===== src/rtl/stack_queue_buf_pkg.sv =====
// Shared constants and width helpers for the stack/queue buffer.
// Imported by the top and used to size its count and pointer ports.
package stack_queue_buf_pkg;

   localparam logic MODE_FIFO = 1'b0;
   localparam logic MODE_LIFO = 1'b1;

   // Occupancy needs to represent 0..DEPTH inclusive.
   function automatic int count_width(input int depth);
      return $clog2(depth + 1);
   endfunction

   function automatic int ptr_width(input int depth);
      return (depth > 2) ? $clog2(depth) : 1;
   endfunction

endpackage


===== src/rtl/buf_mem.sv =====
// DEPTH x WIDTH storage: one synchronous write port and one registered read port.
// Only the read register is reset; the array itself is left uninitialised.
module buf_mem #(
   parameter int WIDTH = 8,
   parameter int DEPTH = 8,
   parameter int AW    = 3
) (
   input  logic             clk,
   input  logic             rst,
   input  logic             we_i,
   input  logic [AW-1:0]    waddr_i,
   input  logic [WIDTH-1:0] wdata_i,
   input  logic             re_i,
   input  logic [AW-1:0]    raddr_i,
   output logic [WIDTH-1:0] rdata_o
);

   logic [WIDTH-1:0] mem_q [DEPTH];
   logic [WIDTH-1:0] rdata_q;

   // NOTE: the array has no reset so it can map onto RAM; stale contents are never read because occupancy gates every read.
   always_ff @(posedge clk) begin
      if (we_i) mem_q[waddr_i] <= wdata_i;
   end

   // NOTE: non-blocking assignments make a read on the same edge as a write to that slot return the old word.
   always_ff @(posedge clk or posedge rst) begin
      if (rst)       rdata_q <= '0;
      else if (re_i) rdata_q <= mem_q[raddr_i];
   end

   assign rdata_o = rdata_q;

endmodule


===== src/rtl/stack_queue_buf.sv =====
// Run-time selectable LIFO/FIFO buffer with registered read port, occupancy flags
// and sticky overflow/underflow errors.
module stack_queue_buf
   import stack_queue_buf_pkg::*;
#(
   parameter int WIDTH    = 8,
   parameter int DEPTH    = 8,
   parameter int AF_LEVEL = DEPTH - 1
) (
   input  logic                          clk,
   input  logic                          rst,
   input  logic                          mode,
   input  logic                          push,
   input  logic                          pop,
   input  logic [WIDTH-1:0]              data_in,
   input  logic                          err_clr,
   output logic [WIDTH-1:0]              data_out,
   output logic                          out_valid,
   output logic [count_width(DEPTH)-1:0] count,
   output logic                          empty,
   output logic                          full,
   output logic                          almost_full,
   output logic                          active_mode,
   output logic                          overflow,
   output logic                          underflow
);

   localparam int CW = count_width(DEPTH);
   localparam int AW = ptr_width(DEPTH);

   logic [CW-1:0] count_q, count_d;
   logic [AW-1:0] wr_ptr_q, wr_ptr_d, rd_ptr_q, rd_ptr_d;
   logic          empty_q, empty_d, full_q, full_d, af_q, af_d;
   logic          mode_q, mode_d, ovf_q, ovf_d, udf_q, udf_d, valid_q;
   logic          pop_ok, push_ok;
   logic [AW-1:0] waddr, raddr, top_idx;

   // Compare-to-last wrap keeps non-power-of-2 depths correct.
   function automatic logic [AW-1:0] next_ptr(input logic [AW-1:0] p);
      return (p == AW'(DEPTH - 1)) ? '0 : p + AW'(1);
   endfunction

   // NOTE: every signal driven here gets a default first, so no path leaves it unassigned and no latch is inferred.
   always_comb begin
      pop_ok   = pop & ~empty_q;
      push_ok  = push & (~full_q | pop_ok);
      top_idx  = AW'(count_q - CW'(1));
      waddr    = wr_ptr_q;
      raddr    = rd_ptr_q;
      wr_ptr_d = wr_ptr_q;
      rd_ptr_d = rd_ptr_q;
      count_d  = count_q;

      if (mode_q == MODE_LIFO) begin
         raddr = top_idx;
         waddr = pop_ok ? top_idx : AW'(count_q);
      end else begin
         if (push_ok) wr_ptr_d = next_ptr(wr_ptr_q);
         if (pop_ok)  rd_ptr_d = next_ptr(rd_ptr_q);
      end

      if (push_ok && !pop_ok)      count_d = count_q + CW'(1);
      else if (pop_ok && !push_ok) count_d = count_q - CW'(1);

      empty_d = (count_d == '0);
      full_d  = (count_d == CW'(DEPTH));
      af_d    = (count_d >= CW'(AF_LEVEL));

      // Mode only switches while nothing is stored, so data is never reordered.
      mode_d = (empty_q && !push_ok) ? mode : mode_q;
      ovf_d  = (ovf_q & ~err_clr) | (push & ~push_ok);
      udf_d  = (udf_q & ~err_clr) | (pop & ~pop_ok);
   end

   always_ff @(posedge clk or posedge rst) begin
      if (rst) begin
         count_q  <= '0;
         wr_ptr_q <= '0;
         rd_ptr_q <= '0;
         empty_q  <= 1'b1;
         full_q   <= 1'b0;
         af_q     <= 1'b0;
         mode_q   <= MODE_FIFO;
         ovf_q    <= 1'b0;
         udf_q    <= 1'b0;
         valid_q  <= 1'b0;
      end else begin
         count_q  <= count_d;
         wr_ptr_q <= wr_ptr_d;
         rd_ptr_q <= rd_ptr_d;
         empty_q  <= empty_d;
         full_q   <= full_d;
         af_q     <= af_d;
         mode_q   <= mode_d;
         ovf_q    <= ovf_d;
         udf_q    <= udf_d;
         valid_q  <= pop_ok;
      end
   end

   buf_mem #(
      .WIDTH (WIDTH),
      .DEPTH (DEPTH),
      .AW    (AW)
   ) u_mem (
      .clk     (clk),
      .rst     (rst),
      .we_i    (push_ok),
      .waddr_i (waddr),
      .wdata_i (data_in),
      .re_i    (pop_ok),
      .raddr_i (raddr),
      .rdata_o (data_out)
   );

   assign out_valid   = valid_q;
   assign count       = count_q;
   assign empty       = empty_q;
   assign full        = full_q;
   assign almost_full = af_q;
   assign active_mode = mode_q;
   assign overflow    = ovf_q;
   assign underflow   = udf_q;

endmodule


===== config.mk =====
export PLATFORM = asap7
export DESIGN_NAME = stack_queue_buf
export DESIGN_NICKNAME = d
export VERILOG_FILES = /design/src/rtl/stack_queue_buf_pkg.sv /design/src/rtl/buf_mem.sv /design/src/rtl/stack_queue_buf.sv
export SDC_FILE = /design/constraint.sdc
export NUM_CORES = 1
export LEC_CHECK = 0
export BUFFER_PORTS_ARGS = -buffer_cell BUFx4_ASAP7_75t_R
export CAP_MARGIN = 20
export CORE_ASPECT_RATIO = 1.25
export CORE_UTILIZATION = 60
export CORNER = BC
export DETAILED_ROUTE_END_ITERATION = 8
export GPL_TIMING_DRIVEN = 0
export HOLD_SLACK_MARGIN = 12.0
export PLACE_DENSITY = 0.81
export SLEW_MARGIN = 20
export SYNTH_ARGS = -nofsm -noshare
export SYNTH_HDL_FRONTEND = slang
export SYNTH_SLANG_ARGS = --single-unit

===== constraint.sdc =====
# times in ps, capacitances in fF
create_clock -name clk -period 287 [get_ports clk]
set_input_delay 0 -clock clk [delete_from_list [all_inputs] [get_ports clk]]
set_output_delay 0 -clock clk [all_outputs]
set_load 2 [all_outputs]

==> flow_summary_export.csv, run 1 <==
group,metric,value,unit
yosys,synth-warning-count,1,
yosys,synth_cell_types,42,
timing,grt_setup_unrepaired,"false",
setup_path,crit_path_max_fanout,10,
final_layout,area.growth.synth_to_final,17.1,%
timing,finalWorstSetupSlack,45.1,ps
timing,hold-worst-slack,16.3,ps
floorplanning,num_io_pins,33,
floorplanning,core_area,110,sq um
flow_run,maxCapViolations,0,
yosys,netlist.top_cell.by_area,"DFFHQNx1",
global_route,maximum_number_of_pins_on_one_net_before_global_route_repair,26,
timing,finalMaxSlewViolations,0,
yosys,synth.cell_area,67.8,sq um
setup_path,worst_path_class_setup,"flop to flop",
status,run_status,"complete, no violations",
yosys,yosys_register_bits,89,
yosys,synth_top_area_frac,0.275,
power_and_ir_drop,pwr_density_cell,40700,mW/mm^2
yosys,synthesized_instance_count,534,
setup_path,critPathRequiredTime,329,ps
yosys,synth_flop_cell,"DFFHQNx1",
setup_path,crit_arrival,284,ps
global_route,grt_pass1_vias,4983,
power_and_ir_drop,worst_ir_drop_vdd,14.6,mV
timing,setup_violations,0,
clocking,ctsHoldBuffers,50,
final_layout,drive_above_1_share,0.383,
floorplanning,floorplan.die.height,13.9,um
timing,worst_slew_pin_slew,163,ps
clocking,clock_network_latency_to_the_later_pin_of_the_worst_skew_pair,49,ps
yosys,asyncSetResetFlopFracSynth,0.281,
yosys,synth_sequential_area_ratio,0.415,
route,routedWlPerCell,2.12,um
clocking,cts_setup_buffers,0,
route,routed-via-count,5466,
floorplanning,die_x,11.5,um
global_route,grt_pass1_wl,2430,um
floorplanning,fp.dieArea,160,sq um
clocking,cts.htree.levels,3,
placed_design,dp.final_hpwl,1090,um
power_and_ir_drop,leakage,44.2,nW
route,m3WireLength,830,um
route,m4RoutedLength,175,um
yosys,netlist_top_cells_area,"DFFHQNx1 28%, DFFASRHQNx1 14%, AO21x1 10%",
global_route,gr-total-overflow,0,
placed_design,globalplace.congestion,0.575,
route,initialDrtViolationCount,124,
route,ant_nets,0,
final_layout,finish.utilization,0.723,
clocking,ctsLongestPathBuffers,2,
placed_design,place.port_buffers,24,
route,drt-m2-wl,486,um
clocking,cts.reportedPaths.clkPinSlew,20,ps
route,detail_route.vias_per_cell,7.45,
timing,fin_crit_sh,0.843,
timing,fmaxAchievable,4.13,GHz
floorplanning,initial_core_util,0.618,
clocking,cts_tree,"built",
power_and_ir_drop,total_power,3.23,mW
timing,hold_viol,0,
placed_design,placement.cell_area,73.8,sq um
placed_design,placed_instance_count,668,
timing,skew,3.10,ps
clocking,numCtsBuffers,9,
setup_path,setup.worst_path.start_class,"flop",
timing,slew_headroom,0.492,
min_path,classification_of_the_worst_slack_hold_path,"input port to flop",
timing,min_period,242,ps
route,drt_first_pass_iters,4,
placed_design,pre_cts_setup_slack,62.7,ps
clocking,clock-sinks,89,
yosys,avgSynthCellArea,0.127,sq um
timing,totalNegativeSetupSlack,0,ps
final_layout,nNetsFinal,657,
floorplanning,std_cell_rows,43,
clocking,post_cts.resized_instances,0,
final_layout,final_area,79.4,sq um
final_layout,finish.cell_count_without_fillers,734,
global_route,groute.usage.overall,0.119,
final_layout,diodes,0,
route,remaining_drc_errors,0,
route,total_detailed_routing_wirelength,1560,um
clocking,clock-root-buffer,"BUFx4",
setup_path,critPathCaptureType,"flop",
==> worst max-delay path: stages (launching register included) <==
cell and delay [ps]:
DFFASRHQNx1 59, NAND2x2 25, INVx4 13, XNOR2x1 23, AOI21x1 27, BUFx2 32
AND4x1 26, BUFx2 14, AO21x1 11
==> logic make-up after synthesis <==
| kind of cell | share of synthesized area |
|---|---|
| AND/OR/NAND/NOR | 0.181 |
| other | 0.000645 |
| XOR/XNOR | 0.0265 |
| AO/OA/AOI/OAI | 0.259 |
| buffers and inverters | 0.118 |
| flip-flops | 0.415 |
==> Yosys cell counts, types with 2 or more instances <==
cell	n
INVx1	88
AO21x1	81
DFFHQNx1	64
OA21x2	46
OR4x1	44
AND4x1	34
BUFx2	34
OA211x2	33
DFFASRHQNx1	25
NAND2x1	14
BUFx3	7
OR3x1	6
XNOR2x2	6
AND3x1	5
AOI21x1	5
BUFx6f	5
AND4x2	4
OR2x2	3
XOR2x2	3
AND2x2	2
NAND2x2	2
OAI21x1	2
OR4x2	2
==> state kept, by name, indices dropped and copies added (netlist names) <==
register and cells:
u_mem.mem_q 64, u_mem.rdata_o 8, count 4, rd_ptr_q 3, wr_ptr_q 3, active_mode 1, almost_full 1, empty 1
full 1, out_valid 1, overflow 1, underflow 1
==> cell type report <==
class,instances,area [sq um]
buffer,47,3.94
clock buffer,15,1.85
clock inverter,1,0.0729
fill,559,30.4
inverter,91,4.07
multi-input combinational,306,31.6
sequential,89,28.1
tap,86,2.51
tie,25,1.09
timing repair buffer,74,6.09
==> layout by cell type (no fill, tap or decap), drive strengths merged, types with 2 or more instances in the layout <==
master       n
OAI21        2
OA211       33
AND2         3
DFFHQN      64
AOI21        5
AO21        82
XOR2         4
OA21        46
OR3          7
TIEHI       25
NAND2       16
AND3         5
INV         92
DFFASRHQN   25
XNOR2        7
AND4        38
OR4         46
BUF        136
OR2          4
==> power by group <==
part           switching, mW  leakage (nW)  internal (mW)  total [mW]
clock network          0.159          1.54          0.157       0.316
logic                  0.979          29.9          0.960        1.94
registers             0.0987          12.7          0.874       0.973
==> per-layer routing <==
| metal | track usage | up-vias | part of all wire |
|---|---|---|---|
| M6 | 0 | 0 | 0.00064 |
| M2 | 0.246 | 2894 | 0.31 |
| M7 | 0 | - | 0 |
| M4 | 0.0273 | 65 | 0.11 |
| M1 | - | 2053 | - |
| M5 | 0.0410 | 2 | 0.040 |
| M3 | 0.260 | 452 | 0.53 |
==> final timing paths <==
| path | slack [ps] | endpoint | cells after the start | start |
|---|---|---|---|---|
| min in group asynchronous | 20 | u_mem.rdata_o[2] | 4 | rst |
| setup / recovery | 45 | u_mem.mem_q[4][5] | 8 | empty |
| max in group asynchronous | 208 | empty | 4 | rst |
| hold / removal | 16 | u_mem.mem_q[6][7] | 6 | data_in[7] |
| setup reg to reg | 45 | u_mem.mem_q[4][5] | 8 | empty |
| hold reg to reg | 46 | u_mem.mem_q[7][7] | 2 | u_mem.mem_q[7][7] |
Note: power is estimated with default switching activity, not from simulation.
==> run 2, diff against run 1 <==
Settings changed: ABC_AREA set to 1, PLACE_DENSITY 0.81 to 0.8.
Clock period 287 ps to 240 ps, I/O delays scaled along.
==> run 2 against run 1 <==
Flip-flop and latch count unchanged. Setup slack worse by 37 ps. Global-route usage down 1.3 points. Area after synthesis up 27%. Power up 38%. Count of clock-buffer cells in the layout down 1. Die area up 22%. Maximum frequency up 4.5%. Cell count up 17%. Via count up 0.37%. Routed wire length up 2.4%. Combinational power up 52%. Largest cell class unchanged.
==> flow_summary_export.csv, run 2 <==
group,metric,value,unit
floorplanning,die_x,12.7,um
clocking,cts_tree,"built",
flow_run,maxCapViolations,0,
global_route,maximum_number_of_pins_on_one_net_before_global_route_repair,26,
floorplanning,floorplan.die.height,15.4,um
clocking,ctsLongestPathBuffers,2,
final_layout,area.growth.synth_to_final,13.4,%
final_layout,mostFrequentLayoutCell,"INVx1",
timing,skew,3.23,ps
route,total_detailed_routing_wirelength,1590,um
final_layout,final_area,97.5,sq um
yosys,netlist_top_cells_area,"DFFHQNx1 22%, OAI21x1 13%, NAND3x1 12%",
floorplanning,initial_core_util,0.611,
final_layout,largest_register_ffs,64,
setup_path,reg_to_reg_start,"active_mode",
power_and_ir_drop,sequentialPowerShare,0.267,
setup_path,critPathCaptureType,"flop",
clocking,numCtsBuffers,9,
placed_design,placed_instance_count,796,
setup_path,setup.worst_path.start_class,"flop",
yosys,synth-warning-count,1,
final_layout,mostFrequentLayoutCells,"99 x INVx1, 95 x OAI21x1, 82 x NAND2x1, 66 x NAND3x1",
clocking,cts.reportedPaths.clkPinSlew,18,ps
min_path,classification_of_the_worst_slack_hold_path,"input port to flop",
final_layout,nNetsFinal,770,
power_and_ir_drop,switching_power,2.22,mW
global_route,grt_pass1_wl,2610,um
placed_design,dp.final_hpwl,1200,um
route,m4RoutedLength,104,um
final_layout,finish.utilization,0.693,
final_layout,sequential_cell_area,28.1,sq um
clocking,clock-sinks,89,
power_and_ir_drop,clock_power_share,0.076,
yosys,asyncSetResetFlopFracSynth,0.281,
power_and_ir_drop,sw_ratio,0.497,
clocking,cts.htree.levels,3,
route,m3WireLength,857,um
floorplanning,num_io_pins,33,
setup_path,critPathRequiredTime,280,ps
global_route,m4_usage,0.0200,
global_route,global_route.peak_usage_layer,"M2",
final_layout,fillCellCount,734,
yosys,avgSynthCellArea,0.132,sq um
global_route,m2_usage,0.236,
final_layout,diodes,0,
placed_design,placement.cell_area,92.3,sq um
route,routedWlPerCell,1.86,um
timing,slew_headroom,0.501,
yosys,synth.cell_area,86.0,sq um
timing,grt_setup_unrepaired,"false",
setup_path,worstSetupEndpoint,"u_mem.mem_q[4][5]",
yosys,synth_sequential_area_ratio,0.327,
setup_path,crit_chain,"BUFx4f, INVx4, NOR2x1, INVx1, OAI21x1, NAND2x2, BUFx3, OAI21x1, NAND2x1",
route,drt_first_pass_iters,5,
setup_path,worst_path_class_setup,"flop to flop",
timing,fmaxAchievable,4.32,GHz
placed_design,place.port_buffers,24,
yosys,synth_cell_types,33,
yosys,synth_top_cells_by_count,"99 x INVx1, 95 x OAI21x1, 83 x NAND2x1",
final_layout,finish.cell_count_without_fillers,859,
floorplanning,std_cell_rows,49,
yosys,yosys.cell_count.top_type,"INVx1",
setup_path,timing.critical_path.slowest_cell_delay,44,ps
setup_path,rrSetupSlack,9,ps
route,initialDrtViolationCount,55,
yosys,netlist.top_cell.by_area,"DFFHQNx1",
route,drt-m2-wl,611,um
clocking,clock_network_latency_to_the_later_pin_of_the_worst_skew_pair,49,ps
global_route,grt_pass1_vias,5232,
final_layout,largest-register,"u_mem.mem_q",
yosys,yosys_register_bits,89,
timing,worst_slew_pin_slew,160,ps
timing,hold_viol,0,
setup_path,crit_path_max_fanout,10,
route,remaining_drc_errors,0,
final_layout,multi_input_area,47.5,sq um
floorplanning,core_area,141,sq um
clocking,clock-root-buffer,"BUFx4",
timing,fin_crit_sh,0.964,
power_and_ir_drop,pwr_density_cell,45800,mW/mm^2
final_layout,drive_above_1_share,0.244,
timing,finalMaxSlewViolations,0,
timing,setup_violations,0,
timing,min_period,231,ps
power_and_ir_drop,worst_ir_drop_vdd,17.7,mV
setup_path,reg2reg_depth,9,
setup_path,worst_path_max_delay_cell,"DFFASRHQNx1",
placed_design,globalplace.congestion,0.545,
route,ant_nets,0,
yosys,synth_top_area_frac,0.217,
setup_path,critical_path.most_common_cell,"OAI21x1",
yosys,synthesized_instance_count,650,
setup_path,worstReg2RegEnd,"u_mem.mem_q[4][5]",
global_route,groute.layer.m3.usage,0.231,
floorplanning,fp.dieArea,195,sq um
yosys,synth_flop_cell,"DFFHQNx1",
timing,totalNegativeSetupSlack,0,ps
global_route,gr-total-overflow,0,
route,detail_route.vias_per_cell,6.39,
status,run_status,"complete, no violations",
power_and_ir_drop,leakage,54.0,nW
setup_path,crit_arrival,271,ps
power_and_ir_drop,power.combinational.fraction,0.657,
global_route,groute.usage.overall,0.105,
setup_path,worst_setup_path_startpoint,"active_mode",
power_and_ir_drop,total_power,4.47,mW
route,routed-via-count,5486,
power_and_ir_drop,cellInternalPower,2.25,mW
run 2: critical path: cells and delay by family (launching register included):
| kind | cells | cell delay, ps |
|---|---|---|
| AOI/OAI and AO/OA | 2 | 37 |
| buffers and inverters | 4 | 76 |
| DFF | 1 | 44 |
| and+or+nand+nor | 3 | 54 |
run 2: metal layers:
metal,vias up,share of wire
M1,2219,-
M2,3035,0.38
M3,210,0.54
M4,22,0.065
M5,0,0.013
M6,0,0
M7,-,0
run 2: timing repair:
action,CTS,global route
resized for setup,0,1
setup buffers,0,6
hold buffers,41,0
endpoints found under the setup margin,0,25
endpoints found under the hold margin,97,0
run 2: worst min-delay path by stage:
stage	endpoint	start	depth (start not counted)	slack, ps
2_1_floorplan	overflow	push	2	-1
3_3_place_gp	overflow	push	3	22
3_5_place_dp	overflow	push	3	22
4_1_cts	active_mode	mode	6	13
5_1_grt	active_mode	mode	6	13
6_report	active_mode	mode	6	14
run 2: through the flow:
stage	setup WS, ps	hold WS [ps]
after floorplan	22.4	-1.17
after global placement	5.68	21.8
after detailed placement	5.48	21.8
after CTS	2.79	13.4
after global routing	0.882	13.2
final	8.58	14.3
run 2: cell type report:
type / instances / share of cell area
multi-input combinational: 409 / 0.487
sequential: 89 / 0.288
timing repair buffer: 71 / 0.0611
buffer: 46 / 0.0572
inverter: 105 / 0.0486
tap: 98 / 0.0293
clock buffer: 14 / 0.0152
tie: 25 / 0.0112
clock inverter: 2 / 0.00149
run 2: cell families after synthesis:
| family | Yosys count | synth area share |
|---|---|---|
| and+or+nand+nor | 243 | 0.318 |
| DFF | 89 | 0.327 |
| other | 1 | 0.000509 |
| buffers and inverters | 151 | 0.120 |
| xor gates and xnor gates | 12 | 0.0227 |
| AOI/OAI and AO/OA | 154 | 0.212 |
run 2: power groups by stage:
stage / sequential, mW / combinational [mW] / clock [mW]
finish: 1.19 / 2.94 / 0.341
detailed placement: 1.22 / 2.88 / 0
global route: 1.21 / 3.06 / 0.357
global placement: 1.21 / 2.85 / 0
CTS: 1.20 / 2.90 / 0.341
floorplan: 1.19 / 2.53 / 0
